File: src/rtl/minesweeper_pkg.sv
// Shared definitions for the minesweeper game controller: state encoding,
// default board constants and the win threshold.
package minesweeper_pkg;

  localparam int DEF_ROWS    = 8;
  localparam int DEF_COLS    = 8;
  localparam int DEF_MINES   = 10;
  localparam int DEF_WAIT_TO = 255;

  typedef enum logic [3:0] {
    S_IDLE         = 4'd0,
    S_PLACE        = 4'd1,
    S_PLACE_WAIT   = 4'd2,
    S_READY        = 4'd3,
    S_LOAD         = 4'd4,
    S_DECODE       = 4'd5,
    S_DECODE_WAIT  = 4'd6,
    S_ALU          = 4'd7,
    S_ALU_WAIT     = 4'd8,
    S_DISPLAY      = 4'd9,
    S_DISPLAY_WAIT = 4'd10,
    S_WIN          = 4'd11,
    S_LOSE         = 4'd12,
    S_ERROR        = 4'd13
  } state_e;

  // Number of safe cells; revealing this many wins the game.
  function automatic int win_threshold(input int rows, input int cols, input int mines);
    return rows * cols - mines;
  endfunction

  function automatic logic is_wait(input state_e s);
    return (s == S_PLACE_WAIT) || (s == S_DECODE_WAIT) ||
           (s == S_ALU_WAIT)   || (s == S_DISPLAY_WAIT);
  endfunction

endpackage

File: src/rtl/game_ctrl_fsm_if.sv
// Bundle between the game controller, the user front end and the datapath.
// slave is the controller's view, master the view of whoever drives it.
interface game_ctrl_fsm_if
  import minesweeper_pkg::*;
#(
  parameter int ROWS = DEF_ROWS,
  parameter int COLS = DEF_COLS
);
  localparam int ADDR_W = $clog2(ROWS * COLS);
  localparam int CNT_W  = $clog2(ROWS * COLS + 1);

  logic              place;
  logic              place_done;
  logic              data_in;
  logic [ADDR_W-1:0] data;
  logic              decode_done;
  logic              alu_done;
  logic              gameover;
  logic [CNT_W-1:0]  reveal_cnt;
  logic              disp_done;

  logic [3:0]        state;
  logic              start;
  logic              load;
  logic              decode;
  logic              alu;
  logic              display;
  logic [ADDR_W-1:0] move_addr;
  logic [CNT_W-1:0]  moves;
  logic [CNT_W-1:0]  revealed;
  logic              win;
  logic              lose;
  logic              timeout_err;
  logic              bad_move;

  modport slave (
    input  place, place_done, data_in, data, decode_done, alu_done,
           gameover, reveal_cnt, disp_done,
    output state, start, load, decode, alu, display, move_addr, moves,
           revealed, win, lose, timeout_err, bad_move
  );

  modport master (
    output place, place_done, data_in, data, decode_done, alu_done,
           gameover, reveal_cnt, disp_done,
    input  state, start, load, decode, alu, display, move_addr, moves,
           revealed, win, lose, timeout_err, bad_move
  );

endinterface

File: src/rtl/game_ctrl_fsm_wait_timer.sv
// Cycle counter shared by all wait states; expired flags WAIT_TO cycles spent.
module wait_timer #(
  parameter int WAIT_TO = 255,
  parameter int TO_W    = $clog2(WAIT_TO + 1)
) (
  input  logic            clka,
  input  logic            restart,
  input  logic            clr,
  input  logic            en,
  output logic [TO_W-1:0] cnt,
  output logic            expired
);
  localparam logic [TO_W-1:0] LIMIT = TO_W'(WAIT_TO);

  logic [TO_W-1:0] cnt_q;

  always_ff @(posedge clka or posedge restart) begin
    if (restart) begin
      cnt_q <= '0;
    end else if (clr) begin
      cnt_q <= '0;
    end else if (en && (cnt_q != LIMIT)) begin
      cnt_q <= cnt_q + 1'b1;
    end
  end

  assign cnt     = cnt_q;
  assign expired = (cnt_q == LIMIT);

endmodule

File: src/rtl/game_ctrl_fsm.sv
// Minesweeper game sequencer: placement, move load/decode/ALU/display, win/lose
// detection, move bounds checking and wait-state timeouts.
module game_ctrl_fsm
  import minesweeper_pkg::*;
#(
  parameter int ROWS    = DEF_ROWS,
  parameter int COLS    = DEF_COLS,
  parameter int MINES   = DEF_MINES,
  parameter int WAIT_TO = DEF_WAIT_TO
) (
  input  logic          clka,
  input  logic          restart,
  game_ctrl_fsm_if.slave bus
);
  localparam int CELLS  = ROWS * COLS;
  localparam int ADDR_W = $clog2(CELLS);
  localparam int CNT_W  = $clog2(CELLS + 1);
  localparam int TO_W   = $clog2(WAIT_TO + 1);

  localparam logic [ADDR_W:0]  CELLS_A = (ADDR_W + 1)'(CELLS);
  localparam logic [CNT_W:0]   CELLS_S = (CNT_W + 1)'(CELLS);
  localparam logic [CNT_W-1:0] CELLS_C = CNT_W'(CELLS);
  localparam logic [CNT_W-1:0] WIN_C   = CNT_W'(win_threshold(ROWS, COLS, MINES));

  state_e            state_q, state_d;
  logic [ADDR_W-1:0] move_addr_q, move_addr_d;
  logic [CNT_W-1:0]  moves_q, moves_d;
  logic [CNT_W-1:0]  revealed_q, revealed_d;
  logic              win_q, win_d, lose_q, lose_d, to_err_q, to_err_d;
  logic              bad_q, bad_d;
  logic              start_q, load_q, decode_q, alu_q, display_q;
  logic              tmr_clr, tmr_en, to_exp;
  logic [TO_W-1:0]   tmr_cnt_unused;
  logic              addr_ok;

  function automatic logic [CNT_W-1:0] sat_add(input logic [CNT_W-1:0] a,
                                               input logic [CNT_W-1:0] b);
    logic [CNT_W:0] s;
    s = {1'b0, a} + {1'b0, b};
    return (s > CELLS_S) ? CELLS_C : s[CNT_W-1:0];
  endfunction

  assign addr_ok = ({1'b0, bus.data} < CELLS_A);
  assign tmr_en  = is_wait(state_q);
  assign tmr_clr = is_wait(state_d) && (state_d != state_q);

  wait_timer #(.WAIT_TO(WAIT_TO), .TO_W(TO_W)) u_timer (
    .clka    (clka),
    .restart (restart),
    .clr     (tmr_clr),
    .en      (tmr_en),
    .cnt     (tmr_cnt_unused),
    .expired (to_exp)
  );

  always_comb begin
    state_d     = state_q;
    move_addr_d = move_addr_q;
    moves_d     = moves_q;
    revealed_d  = revealed_q;
    win_d       = win_q;
    lose_d      = lose_q;
    to_err_d    = to_err_q;
    bad_d       = 1'b0;
    case (state_q)
      S_IDLE:       if (bus.place) state_d = S_PLACE;
      S_PLACE:      state_d = S_PLACE_WAIT;
      S_PLACE_WAIT: begin
        if (bus.place_done) state_d = S_READY;
        else if (to_exp)    state_d = S_ERROR;
      end
      S_READY: begin
        if (bus.data_in) begin
          if (addr_ok) begin
            state_d     = S_LOAD;
            move_addr_d = bus.data;
          end else begin
            bad_d = 1'b1;
          end
        end
      end
      S_LOAD:        state_d = S_DECODE;
      S_DECODE:      state_d = S_DECODE_WAIT;
      S_DECODE_WAIT: begin
        if (bus.decode_done) state_d = S_ALU;
        else if (to_exp)     state_d = S_ERROR;
      end
      S_ALU:         state_d = S_ALU_WAIT;
      S_ALU_WAIT: begin
        if (bus.alu_done) begin
          moves_d    = sat_add(moves_q, CNT_W'(1));
          revealed_d = sat_add(revealed_q, bus.reveal_cnt);
          // A mine hit loses even when the same move reaches the win threshold.
          if (bus.gameover)              state_d = S_LOSE;
          else if (revealed_d >= WIN_C)  state_d = S_WIN;
          else                           state_d = S_DISPLAY;
        end else if (to_exp) begin
          state_d = S_ERROR;
        end
      end
      S_DISPLAY:      state_d = S_DISPLAY_WAIT;
      S_DISPLAY_WAIT: begin
        if (bus.disp_done) state_d = S_READY;
        else if (to_exp)   state_d = S_ERROR;
      end
      S_WIN, S_LOSE, S_ERROR: if (bus.place) state_d = S_PLACE;
      default:        state_d = S_IDLE;
    endcase

    if (state_d == S_PLACE) begin
      move_addr_d = '0;
      moves_d     = '0;
      revealed_d  = '0;
      win_d       = 1'b0;
      lose_d      = 1'b0;
      to_err_d    = 1'b0;
    end
    if (state_d == S_WIN)   win_d    = 1'b1;
    if (state_d == S_LOSE)  lose_d   = 1'b1;
    if (state_d == S_ERROR) to_err_d = 1'b1;
  end

  always_ff @(posedge clka or posedge restart) begin
    if (restart) begin
      state_q     <= S_IDLE;
      move_addr_q <= '0;
      moves_q     <= '0;
      revealed_q  <= '0;
      win_q       <= 1'b0;
      lose_q      <= 1'b0;
      to_err_q    <= 1'b0;
      bad_q       <= 1'b0;
      start_q     <= 1'b0;
      load_q      <= 1'b0;
      decode_q    <= 1'b0;
      alu_q       <= 1'b0;
      display_q   <= 1'b0;
    end else begin
      state_q     <= state_d;
      move_addr_q <= move_addr_d;
      moves_q     <= moves_d;
      revealed_q  <= revealed_d;
      win_q       <= win_d;
      lose_q      <= lose_d;
      to_err_q    <= to_err_d;
      bad_q       <= bad_d;
      start_q     <= (state_d == S_PLACE);
      load_q      <= (state_d == S_LOAD);
      decode_q    <= (state_d == S_DECODE);
      alu_q       <= (state_d == S_ALU);
      display_q   <= (state_d == S_DISPLAY);
    end
  end

  assign bus.state       = state_q;
  assign bus.start       = start_q;
  assign bus.load        = load_q;
  assign bus.decode      = decode_q;
  assign bus.alu         = alu_q;
  assign bus.display     = display_q;
  assign bus.move_addr   = move_addr_q;
  assign bus.moves       = moves_q;
  assign bus.revealed    = revealed_q;
  assign bus.win         = win_q;
  assign bus.lose        = lose_q;
  assign bus.timeout_err = to_err_q;
  assign bus.bad_move    = bad_q;

endmodule

File: src/flat_wrapper.sv
// flat-port wrapper written by rule: the top's interface ports become plain ports
module game_ctrl_fsm_flat import minesweeper_pkg::*;
#(
  parameter int ROWS    = DEF_ROWS,
  parameter int COLS    = DEF_COLS,
  parameter int MINES   = DEF_MINES,
  parameter int WAIT_TO = DEF_WAIT_TO
)
  (clka, restart, bus_place, bus_place_done, bus_data_in, bus_data, bus_decode_done, bus_alu_done, bus_gameover, bus_reveal_cnt, bus_disp_done, bus_state, bus_start, bus_load, bus_decode, bus_alu, bus_display, bus_move_addr, bus_moves, bus_revealed, bus_win, bus_lose, bus_timeout_err, bus_bad_move);
  game_ctrl_fsm_if #(.ROWS(ROWS), .COLS(COLS)) bus_i ();
  input  logic clka;
  input  logic restart;
  input wire logic [$bits(bus_i.place)-1:0] bus_place;
  input wire logic [$bits(bus_i.place_done)-1:0] bus_place_done;
  input wire logic [$bits(bus_i.data_in)-1:0] bus_data_in;
  input wire logic [$bits(bus_i.data)-1:0] bus_data;
  input wire logic [$bits(bus_i.decode_done)-1:0] bus_decode_done;
  input wire logic [$bits(bus_i.alu_done)-1:0] bus_alu_done;
  input wire logic [$bits(bus_i.gameover)-1:0] bus_gameover;
  input wire logic [$bits(bus_i.reveal_cnt)-1:0] bus_reveal_cnt;
  input wire logic [$bits(bus_i.disp_done)-1:0] bus_disp_done;
  output wire logic [$bits(bus_i.state)-1:0] bus_state;
  output wire logic [$bits(bus_i.start)-1:0] bus_start;
  output wire logic [$bits(bus_i.load)-1:0] bus_load;
  output wire logic [$bits(bus_i.decode)-1:0] bus_decode;
  output wire logic [$bits(bus_i.alu)-1:0] bus_alu;
  output wire logic [$bits(bus_i.display)-1:0] bus_display;
  output wire logic [$bits(bus_i.move_addr)-1:0] bus_move_addr;
  output wire logic [$bits(bus_i.moves)-1:0] bus_moves;
  output wire logic [$bits(bus_i.revealed)-1:0] bus_revealed;
  output wire logic [$bits(bus_i.win)-1:0] bus_win;
  output wire logic [$bits(bus_i.lose)-1:0] bus_lose;
  output wire logic [$bits(bus_i.timeout_err)-1:0] bus_timeout_err;
  output wire logic [$bits(bus_i.bad_move)-1:0] bus_bad_move;
  assign bus_i.place = bus_place;
  assign bus_i.place_done = bus_place_done;
  assign bus_i.data_in = bus_data_in;
  assign bus_i.data = bus_data;
  assign bus_i.decode_done = bus_decode_done;
  assign bus_i.alu_done = bus_alu_done;
  assign bus_i.gameover = bus_gameover;
  assign bus_i.reveal_cnt = bus_reveal_cnt;
  assign bus_i.disp_done = bus_disp_done;
  assign bus_state = bus_i.state;
  assign bus_start = bus_i.start;
  assign bus_load = bus_i.load;
  assign bus_decode = bus_i.decode;
  assign bus_alu = bus_i.alu;
  assign bus_display = bus_i.display;
  assign bus_move_addr = bus_i.move_addr;
  assign bus_moves = bus_i.moves;
  assign bus_revealed = bus_i.revealed;
  assign bus_win = bus_i.win;
  assign bus_lose = bus_i.lose;
  assign bus_timeout_err = bus_i.timeout_err;
  assign bus_bad_move = bus_i.bad_move;
  game_ctrl_fsm #(.ROWS(ROWS), .COLS(COLS), .MINES(MINES), .WAIT_TO(WAIT_TO)) u_core (.clka(clka), .restart(restart), .bus(bus_i));
endmodule
File: config.mk
export PLATFORM = ihp-sg13g2
export DESIGN_NAME = game_ctrl_fsm_flat
export DESIGN_NICKNAME = d
export VERILOG_FILES = /design/src/rtl/minesweeper_pkg.sv /design/src/rtl/game_ctrl_fsm_if.sv /design/src/rtl/game_ctrl_fsm_wait_timer.sv /design/src/rtl/game_ctrl_fsm.sv /design/src/flat_wrapper.sv
export SDC_FILE = /design/constraint.sdc
export NUM_CORES = 1
export LEC_CHECK = 0
export ABC_AREA = 1
export BUFFER_PORTS_ARGS = -buffer_cell sg13g2_buf_4
export CELL_PAD_IN_SITES_DETAIL_PLACEMENT = 0
export CELL_PAD_IN_SITES_GLOBAL_PLACEMENT = 1
export CORE_MARGIN = 20
export CORE_UTILIZATION = 38
export DETAILED_ROUTE_END_ITERATION = 8
export GPL_TIMING_DRIVEN = 0
export HOLD_SLACK_MARGIN = 0.08
export PLACE_DENSITY_LB_ADDON = 0.1
export SLEW_MARGIN = 20
export SYNTH_ARGS = -nofsm -noshare
export SYNTH_HDL_FRONTEND = slang
export SYNTH_SLANG_ARGS = --single-unit
File: constraint.sdc
create_clock -name clka -period 1.6 [get_ports clka]
set_clock_uncertainty 0.15 [all_clocks]
set_input_delay 0 -clock clka [delete_from_list [all_inputs] [get_ports clka]]
set_output_delay 0 -clock clka [all_outputs]
set_load 0.1 [all_outputs]
==> run metrics, run 1 <==
outcome finished, violations left; failing checks negative setup slack; cell mode on critical path buf_1; routed wire length 10300 um; via density per instance 5.23; clock network fraction of design power 8.8%; CTS Sinks 40; die footprint 21400 um^2; total CTS buffers 9; RSZ-0062 raised after global routing yes; number of global-route vias before repair 2560; Cell Chain, Critical Path nand3_1 > nor2_2 > buf_1 > nand2_2 > nor2b_2 > nand2_2 > inv_2 > nand2_2 > inv_2 > nor2_2 > inv_2 > o21ai_1 > nand3_1 > nor3_2 > buf_1 > buf_1 > buf_1 > buf_1 > buf_1 > buf_1 > buf_1 > nand2_1 > o21ai_1; pin count of the biggest net entering global routing 9; initial core utilization 39.7%; hold path start bus_data_in; Layout Cells excl Fill 483; Largest stage delay, worst path 200 ps; Slew Viols, Final 0; Pleak 311 nW; largest cells by area after synthesis dfrbpq_1 46%, nand2_1 9.0%, nor2_1 5.9%; launch point of the worst reg-to-reg path u_core.u_timer.cnt[1]; clock latency at the later pin of the worst-skew pair 230 ps; number of port buffers 53; H-tree Lvls 3; Syn Area/Cell 14.1 um^2; most frequent cell after synthesis nand2_1; Slowest cell on crit path dfrbpq_2; via count 2524; final hold viol count 0; CTS Root Cell buf_4; hold depth 6; syn nets 327; Final Setup Violations 36; Hold WC Path Type input pin to flop; Ports 55; Worst Hold Margin 93.0 ps; R2R Path End u_core.bus.lose; Max VDD drop 0.00848 V; drt wl/cell 21.2 um; flop2flop setup slack -380 ps; initial antenna violation count 0; Yosys top cell by area dfrbpq_1; ys flop type dfrbpq_1; share of cells above drive strength 1 34.0%; First-pass DRT Iterations 4; clock slew at reported path FFs 50 ps; Data required, critical path 1550 ps; final setup margin -375 ps; Setup crit end kind flop; Worst setup SP type flop; antenna viol nets, final 0; CTS tree built; CP Class flop to flop; initial DRC count 186; synth cell count leaders 53 x nand2_1, 40 x dfrbpq_1, 36 x inv_1; cell area power density 876 nW/um^2; CORE AREA 10800 um^2; Synth top area share 45.6%; Sw Share 40.8%; Yosys cell types 30; total global-route track usage 6.52%; max-fanout violation count 0; Worst Hold Endpoint u_core.bus.move_addr[5]; Fillers 611; CTS Buffer Depth 2; fin crit share 123%; Yosys Warn Count 1; Area growth syn-to-layout 53.1%; Max-Cap Viols 0; TNS Setup -10740 ps; Rel. slew slack 90.6%; global-route wire length before repair 15900 um; min cycle time layout 1980 ps; CP Max Fanout 4; Psw 2.35 mW; worst-margin pin slew 234 ps; # Taps 0; Row Count 27; placed cell count 370; Die Y 146 um; P_int 3.41 mW; cell area after synthesis 4290 um^2; Cells after Synth 305; Nets 500; Ant. Diodes 0; RePlAce Congestion 0.486; combinational fraction of design power 58.4%; Synth Register Bits 40; Worst Reg-to-Reg Cells 23; Worst EP arrival 1930 ps; sequential-to-total area share from yosys stat 45.6%; Die Wd 146 um; grt total ovfl 0; DRC viols 0; Max Clk Rate 0.506 GHz; sequential share of power 32.8%; DP HPWL 6910 um
==> cell usage in the layout, fill, tap and decap left out, drive strengths merged <==
cell | synthesis | final
tielo | 1 | 1
nand2 | 69 | 69
nor2 | 41 | 41
nand2b | 8 | 8
nor2b | 7 | 7
nand4 | 1 | 1
nand3b | 1 | 1
a221oi | 2 | 2
o21ai | 16 | 16
a21o | 1 | 1
dfrbpq | 40 | 40
inv | 41 | 41
buf | 5 | 156
a21oi | 22 | 22
nand3 | 23 | 23
nor4 | 1 | 1
xnor2 | 3 | 3
a22oi | 1 | 1
nor3 | 11 | 11
and3 | 3 | 3
dlygate4sd3 | 0 | 27
xor2 | 8 | 8
==> power groups by stage <==
stage / logic, mW / clock network, mW / registers, mW
floorplan: 1.11 / 0 / 2.67
global placement: 2.43 / 0 / 1.95
detailed placement: 2.49 / 0 / 1.91
CTS: 3.04 / 0.517 / 1.89
global route: 3.58 / 0.560 / 1.91
finish: 3.36 / 0.507 / 1.89
==> sequential cells by signal, indices dropped and copies added, names as in the netlist, 4 cells and up <==
name / cells
u_core.u_timer.cnt: 8
u_core.bus.revealed: 7
u_core.bus.moves: 7
u_core.bus.state: 4
u_core.bus.move_addr: 6
==> repair_timing <==
action | in CTS | in global routing
hold buffers | 25 | 2
setup buffers | 61 | 13
cloned | 0 | 0
resized for setup | 23 | 30
pin swaps | 12 | 14
hold endpoints to repair | 21 | 4
setup endpoints to repair | 35 | 36
==> cell families (layout without fill, tap and decap cells) <==
| family | Yosys count | in the layout | synth area share [%] |
|---|---|---|---|
| other | 1 | 1 | 0.169 |
| flip-flops | 40 | 40 | 45.6 |
| buffers and inverters | 46 | 224 | 7.60 |
| AND/OR/NAND/NOR | 165 | 165 | 32.7 |
| AO/OA/AOI/OAI | 42 | 42 | 10.1 |
| XOR/XNOR | 11 | 11 | 3.72 |
==> worst max path at each step <==
stage,startpoint,end,slack (ps),depth (start not counted)
5_1_grt,u_core.u_timer.cnt[2],u_core.bus.move_addr[2],-510,18
3_5_place_dp,u_core.bus.state[1],u_core.bus.move_addr[0],-680,17
6_report,u_core.u_timer.cnt[1],u_core.bus.lose,-380,23
2_1_floorplan,u_core.bus.revealed[0],u_core.bus.moves[2],-280,22
4_1_cts,u_core.bus.revealed[0],u_core.bus.move_addr[2],-320,20
3_3_place_gp,u_core.u_timer.cnt[0],u_core.bus.move_addr[2],-380,15
==> layout make-up <==
type	count	area, um^2	share of cell area (%)
Sequential cell	40	1980	30.1
Inverter	41	254	3.86
Multi-Input combinational cell	218	2140	32.6
Clock buffer	16	181	2.76
Buffer	5	83.5	1.27
Timing Repair Buffer	162	1930	29.3
Tie cell	1	7.26	0.110
==> worst max-delay path: cells and delay by family, from the launching register on <==
family / cells / cell delay, ps
flops: 1 / 200
simple gates: 10 / 650
compound gates: 2 / 120
buf+inv: 11 / 710
==> metrics by stage <==
step                      setup slack [ps]  total power, mW  util, %  cell area [um^2]
final                                 -375             5.76     60.7              6580
after global routing                  -514             6.05     60.7              6580
after CTS                             -316             5.45     58.3              6320
after detailed placement              -685             4.40     47.8              5170
after global placement                -379             4.38     47.0              5090
after floorplan                       -280             3.77        -              4320
==> layer usage <==
| layer | track usage [%] | wire [um] |
|---|---|---|
| Metal2 | 17.5 | 5900 |
| Metal3 | 9.59 | 4050 |
| Metal4 | 0 | 291 |
| Metal5 | 0 | 9 |
Note: power is estimated with default switching activity, not from simulation.
==> inputs of run 2 (changes only) <==
--- a/config.mk
+++ b/config.mk
@@ -10,7 +10,8 @@
 export CELL_PAD_IN_SITES_DETAIL_PLACEMENT = 0
 export CELL_PAD_IN_SITES_GLOBAL_PLACEMENT = 1
 export CORE_MARGIN = 20
-export CORE_UTILIZATION = 38
+export CORE_UTILIZATION = 24
+export CTS_CLUSTER_DIAMETER = 50
 export DETAILED_ROUTE_END_ITERATION = 8
 export GPL_TIMING_DRIVEN = 0
 export HOLD_SLACK_MARGIN = 0.08
==> constraint.sdc (replaced) <==
create_clock -name clka -period 1.6 [get_ports clka]
set_clock_uncertainty 0.15 [all_clocks]
set_input_delay 0.16 -clock clka [delete_from_list [all_inputs] [get_ports clka]]
set_output_delay 0.16 -clock clka [all_outputs]
set_load 0.1 [all_outputs]
==> run metrics, run 2 (synthesis gave the netlist of run 1 again) <==
most frequent cells in the layout 69 x buf_1, 65 x buf_4, 49 x nand2_1; Psw 2.27 mW (-3.4%); Sw Share 41.3% (+0.59 points); Worst Reg-to-Reg Cells 21 (-8.7%); fin crit share 122% (-1.0 points); routed wire length 10600 um (+3.5%); CP Max Fanout 3 (-1); Ant. Diodes 0 (unchanged); Pleak 720 nW (+130%); drt wl/cell 23.4 um (+10%); launch point of the worst reg-to-reg path u_core.u_timer.cnt[1]; First-pass DRT Iterations 4 (unchanged); CTS Root Cell buf_4; Setup crit end kind flop; most common cell after layout, fill and taps aside buf_1; RSZ-0062 raised after global routing yes; clock latency at the later pin of the worst-skew pair 230 ps (about the same); Area growth syn-to-layout 42.9%; crit path capture u_core.u_timer.cnt[5]; via count 2320 (-8.1%); Row Count 34 (+26%); Die Y 174 um (+19%); min cycle time layout 1960 ps (-16.6 ps); Hold WC Path Type input pin to flop; # Taps 0 (unchanged); Slew Viols, Final 0 (unchanged); Final Setup Violations 35 (-2.8%); CTS tree built; Worst setup SP type flop; Data required, critical path 1560 ps (about the same); clock network fraction of design power 9.1% (+0.3 points); Rel. slew slack 89.7% (-0.90 points); Power, Total 5.49 mW (-4.7%); R2R Path End u_core.u_timer.cnt[5]; sequential share of power 34.5% (+1.7 points); DP HPWL 7620 um (+10%); final setup margin -359 ps (+16.6 ps); Ports 55 (unchanged); flop2flop setup slack -360 ps (+20 ps); outcome finished, violations left; pin count of the biggest net entering global routing 9 (unchanged); max-fanout violation count 0 (unchanged); via density per instance 5.12 (-2.0%); CORE AREA 17100 um^2 (+58%); CTS Sinks 40 (unchanged); CP Class flop to flop; P_int 3.22 mW (-5.7%); failing checks negative setup slack; Max Clk Rate 0.511 GHz (+0.85%); Nets 470 (-6.0%); H-tree Lvls 3 (unchanged); CTS Buffer Depth 2 (unchanged); die footprint 30200 um^2 (+41%); Max-Cap Viols 0 (unchanged); Crit. Startpoint u_core.u_timer.cnt[1]; Worst EP arrival 1920 ps (about the same); Max VDD drop 0.0120 V (+41%); antenna viol nets, final 0 (unchanged); initial DRC count 97 (-48%); final hold viol count 0 (unchanged); total global-route track usage 4.90% (-1.6 points); Fillers 1165 (+91%); DRC viols 0 (unchanged); initial antenna violation count 0 (unchanged); Worst Hold Margin 110 ps (+16.9 ps); clock slew at reported path FFs 40 ps (about the same); share of cells above drive strength 1 32.7% (-1.3 points); worst-margin pin slew 257 ps (+22.6 ps); RePlAce Congestion 0.518 (+6.6%); cell area power density 894 nW/um^2 (+2.0%); total CTS buffers 9 (unchanged); number of port buffers 53 (unchanged); max reg flops 8 (unchanged); Die Wd 174 um (+19%); combinational fraction of design power 56.4% (-2.0 points); grt total ovfl 0 (unchanged); initial core utilization 25.0% (-15 points); global-route wire length before repair 16600 um (+4.3%); Finished Core Util 35.8% (-25 points); number of global-route vias before repair 2508 (-2.0%)
## run 2: cell count changes in the layout (fill, tap and decap cells not counted), moves of 4 or more
| cell | previous run | this run |
|---|---|---|
| dlygate4sd3_1 | 27 | 7 |
| nand2_2 | 24 | 20 |
| buf_1 | 73 | 69 |
| buf_2 | 13 | 6 |
| nand2_1 | 45 | 49 |
## run 2: layer usage
layer,vias to the layer above,wire length (um),global-route usage [%]
Metal3,31,4260,7.33
Metal5,-,0,0
Metal2,987,6190,12.7
Metal1,1302,-,-
Metal4,0,164,0.254
## run 2: worst min-delay path by stage
stage,startpoint,endpoint,slack [ps],cells past startpoint
finish,bus_data_in,u_core.bus.load,110,4
global route,bus_data_in,u_core.bus.load,100,4
CTS,bus_data_in,u_core.bus.load,110,4
detailed placement,u_core.bus.state[1],u_core.bus.decode,130,1
global placement,u_core.u_timer.cnt[1],u_core.u_timer.cnt[1],150,2
floorplan,bus_data[0],u_core.bus.move_addr[0],120,2
## run 2: stage by stage
stage                     area [um^2]  worst slack, ps  TNS [ps]  instances
after floorplan                  4320             -280     -7940        305
after global placement           5090             -444    -17120        358
after detailed placement         5170             -769    -17170        370
after CTS                        6030             -322     -9830        449
after global routing             6140             -508    -16080        453
final                            6140             -359     -9070        453
## run 2: repair_timing
item	CTS	global route
resized for setup	26	17
setup buffers	56	8
endpoints found under the hold margin	7	0
gates cloned	0	0
hold buffers	7	0
pin swaps	6	6
setup endpoints to repair	36	36
## run 2: worst max-delay path: stages, from the launching register on
cell	delay (ps)
dfrbpq_2	200
nand3_1	120
nor2_2	90
nand2_2	70
buf_1	90
buf_1	70
buf_1	60
buf_1	60
buf_1	60
buf_1	70
buf_1	70
buf_1	70
buf_1	60
buf_1	60
buf_1	60
buf_1	60
buf_1	70
buf_1	60
buf_1	70
nor2_2	70
xnor2_1	100
nor2_1	50
## run 2: power groups by stage
stage | logic [mW] | registers [mW] | clock network (mW)
2_1_floorplan | 1.11 | 2.67 | 0
3_3_place_gp | 2.49 | 1.96 | 0
3_5_place_dp | 2.54 | 1.92 | 0
4_1_cts | 2.97 | 1.90 | 0.527
5_1_grt | 3.33 | 1.92 | 0.563
6_report | 3.10 | 1.89 | 0.501
## run 2: cell type report
class	instances	area [um^2]	share of cell area [%]
multi-input combinational	218	2100	34.3
sequential	40	1980	32.2
timing repair buffer	132	1530	24.9
inverter	41	250	4.08
clock buffer	16	181	2.96
buffer	5	88.9	1.45
tie	1	7.26	0.118
==> inputs of run 3 (changes only) <==
--- a/config.mk
+++ b/config.mk
@@ -16,6 +16,7 @@
 export GPL_TIMING_DRIVEN = 0
 export HOLD_SLACK_MARGIN = 0.08
 export PLACE_DENSITY_LB_ADDON = 0.1
+export SETUP_SLACK_MARGIN = 0.05
 export SLEW_MARGIN = 20
 export SYNTH_ARGS = -nofsm -noshare
 export SYNTH_HDL_FRONTEND = slang
==> run metrics, run 3 (synthesis gave the netlist of run 1 again) <==
via density per instance 5.14 (+0.38%); Layout Cells excl Fill 461 (+1.8%); Die Wd 174 um (unchanged); final hold viol count 0 (unchanged); min cycle time layout 1960 ps (-3.14 ps); antenna viol nets, final 0 (unchanged); initial antenna violation count 0 (unchanged); flop2flop setup slack -360 ps (about the same); Max Clk Rate 0.511 GHz (+0.16%); Max VDD drop 0.00711 V (-41%); First-pass DRT Iterations 4 (unchanged); fin crit share 122% (-0.20 points); placed cell count 370 (unchanged); RePlAce Congestion 0.518 (unchanged); Area growth syn-to-layout 46.1%; R2R Path End u_core.u_timer.cnt[5]; Worst EP arrival 1920 ps (about the same); hold path start bus_data_in; CP Class flop to flop; max reg flops 8 (unchanged); die footprint 30200 um^2 (unchanged); grt total ovfl 0 (unchanged); CORE AREA 17100 um^2 (unchanged); final setup margin -355 ps (+3.14 ps); most common cell after layout, fill and taps aside buf_1; Metal3 GRT Util 7.33% (unchanged); global-route wire length before repair 16600 um (unchanged); CP Max Fanout 3 (unchanged); routed wire length 10700 um (+0.45%); drt wl/cell 23.1 um (-1.3%); via count 2370 (+2.2%); Row Count 34 (unchanged); CTS Root Cell buf_4; Rel. slew slack 90.0% (+0.22 points); grt peak-use layer Metal2; DRC viols 0 (unchanged); worst-margin pin slew 252 ps (-5.40 ps); clock slew at reported path FFs 40 ps (about the same); hold depth 4 (unchanged); cell area power density 902 nW/um^2 (+0.89%); Die Y 174 um (unchanged); most frequent cells in the layout 74 x buf_1, 64 x buf_4, 47 x nand2_1; total CTS buffers 9 (unchanged); Slew Viols, Final 0 (unchanged); Worst Reg-to-Reg Cells 21 (unchanged); outcome finished, violations left; Max-Cap Viols 0 (unchanged); CTS Buffer Depth 2 (unchanged); CTS tree built; CTS Sinks 40 (unchanged); initial DRC count 108 (+11%); launch point of the worst reg-to-reg path u_core.u_timer.cnt[1]; clock latency at the later pin of the worst-skew pair 230 ps (about the same); number of global-route vias before repair 2506 (-0.080%); Ant. Diodes 0 (unchanged); Nets 478 (+1.7%); Worst Hold Endpoint u_core.bus.load; Worst Hold Margin 111 ps (+1.17 ps); Final Setup Violations 35 (unchanged); Metal4 Use GR 0.254% (unchanged); # Taps 0 (unchanged); grt Metal2 use 12.7% (unchanged); initial core utilization 25.0% (unchanged); Pleak 714 nW (-0.89%); DP Area 5170 um^2 (unchanged); Hold WC Path Type input pin to flop; failing checks negative setup slack; H-tree Lvls 3 (unchanged); pin count of the biggest net entering global routing 9 (unchanged); share of cells above drive strength 1 35.1% (+2.5 points); number of port buffers 53 (unchanged); Fillers 1159 (-0.52%); fin area 6270 um^2 (+2.2%); Data required, critical path 1570 ps (about the same); Setup crit end kind flop; Worst setup SP type flop; Ports 55 (unchanged); DP HPWL 7620 um (unchanged); total global-route track usage 4.90% (unchanged); RSZ-0062 raised after global routing yes; max-fanout violation count 0 (unchanged)
run 3: changes by cell type in the layout (fill, tap and decap cells not counted), sizes merged:
cell,before,now
buf,146,154
run 3: what timing repair did:
item / 4_1_cts / 5_1_grt
setup endpoints to repair: 37 / 38
setup buffers: 56 / 15
hold buffers: 7 / 0
hold endpoints to repair: 7 / 0
pin swaps: 6 / 9
gates resized for setup: 26 / 34
run 3: cell type report:
| type | count | area (um^2) | area share, % |
|---|---|---|---|
| multi-input cells | 218 | 2140 | 34.1 |
| plain buffers | 5 | 88.9 | 1.42 |
| tie cells | 1 | 7.26 | 0.116 |
| flip-flops and latches | 40 | 1980 | 31.5 |
| clock buffers | 16 | 181 | 2.89 |
| repair buffers | 140 | 1610 | 25.7 |
| inverters | 41 | 261 | 4.16 |
run 3: where the power goes:
part / internal (mW) / switching [mW] / total (mW)
registers: 1.76 / 0.133 / 1.89
logic: 1.32 / 1.94 / 3.26
clock network: 0.255 / 0.247 / 0.503
total: 3.34 / 2.32 / 5.66
run 3: stage by stage:
| step | util (%) | power [mW] | setup slack [ps] | setup TNS (ps) |
|---|---|---|---|---|
| 2_1_floorplan | - | 3.77 | -280 | -7940 |
| 3_3_place_gp | 29.7 | 4.45 | -444 | -17120 |
| 5_1_grt | 36.6 | 5.99 | -497 | -15810 |
| 6_report | 36.6 | 5.66 | -355 | -9890 |
| 4_1_cts | 35.1 | 5.40 | -322 | -9830 |
| 3_5_place_dp | 30.2 | 4.46 | -769 | -17170 |
run 3: worst max-delay path: stages, from the launching register on:
cell,delay (ps)
dfrbpq_2,200
nand3_1,120
nor2_2,90
nand2_2,70
buf_2,90
buf_1,70
buf_1,60
buf_1,60
buf_1,60
buf_1,70
buf_1,70
buf_1,70
buf_1,60
buf_1,60
buf_1,60
buf_1,60
buf_1,70
buf_1,60
buf_1,70
nor2_2,70
xnor2_1,100
nor2_1,50
run 3: worst max path at each step:
stage               slack [ps]                   start                      end
floorplan                 -280  u_core.bus.revealed[0]      u_core.bus.moves[2]
CTS                       -320  u_core.bus.revealed[0]   u_core.bus.revealed[1]
detailed placement        -770     u_core.bus.state[1]  u_core.bus.move_addr[5]
global placement          -440     u_core.bus.state[1]  u_core.bus.move_addr[5]
finish                    -360   u_core.u_timer.cnt[1]    u_core.u_timer.cnt[5]
global route              -500   u_core.u_timer.cnt[1]  u_core.bus.move_addr[0]
run 3: routing by layer:
metal   vias up  share of wire (%)  routed length (um)
Metal5        -                  0                   0
Metal4        0                1.4                 146
Metal3       29                 40                4310
Metal2     1029                 58                6210
Metal1     1312                  -                   -
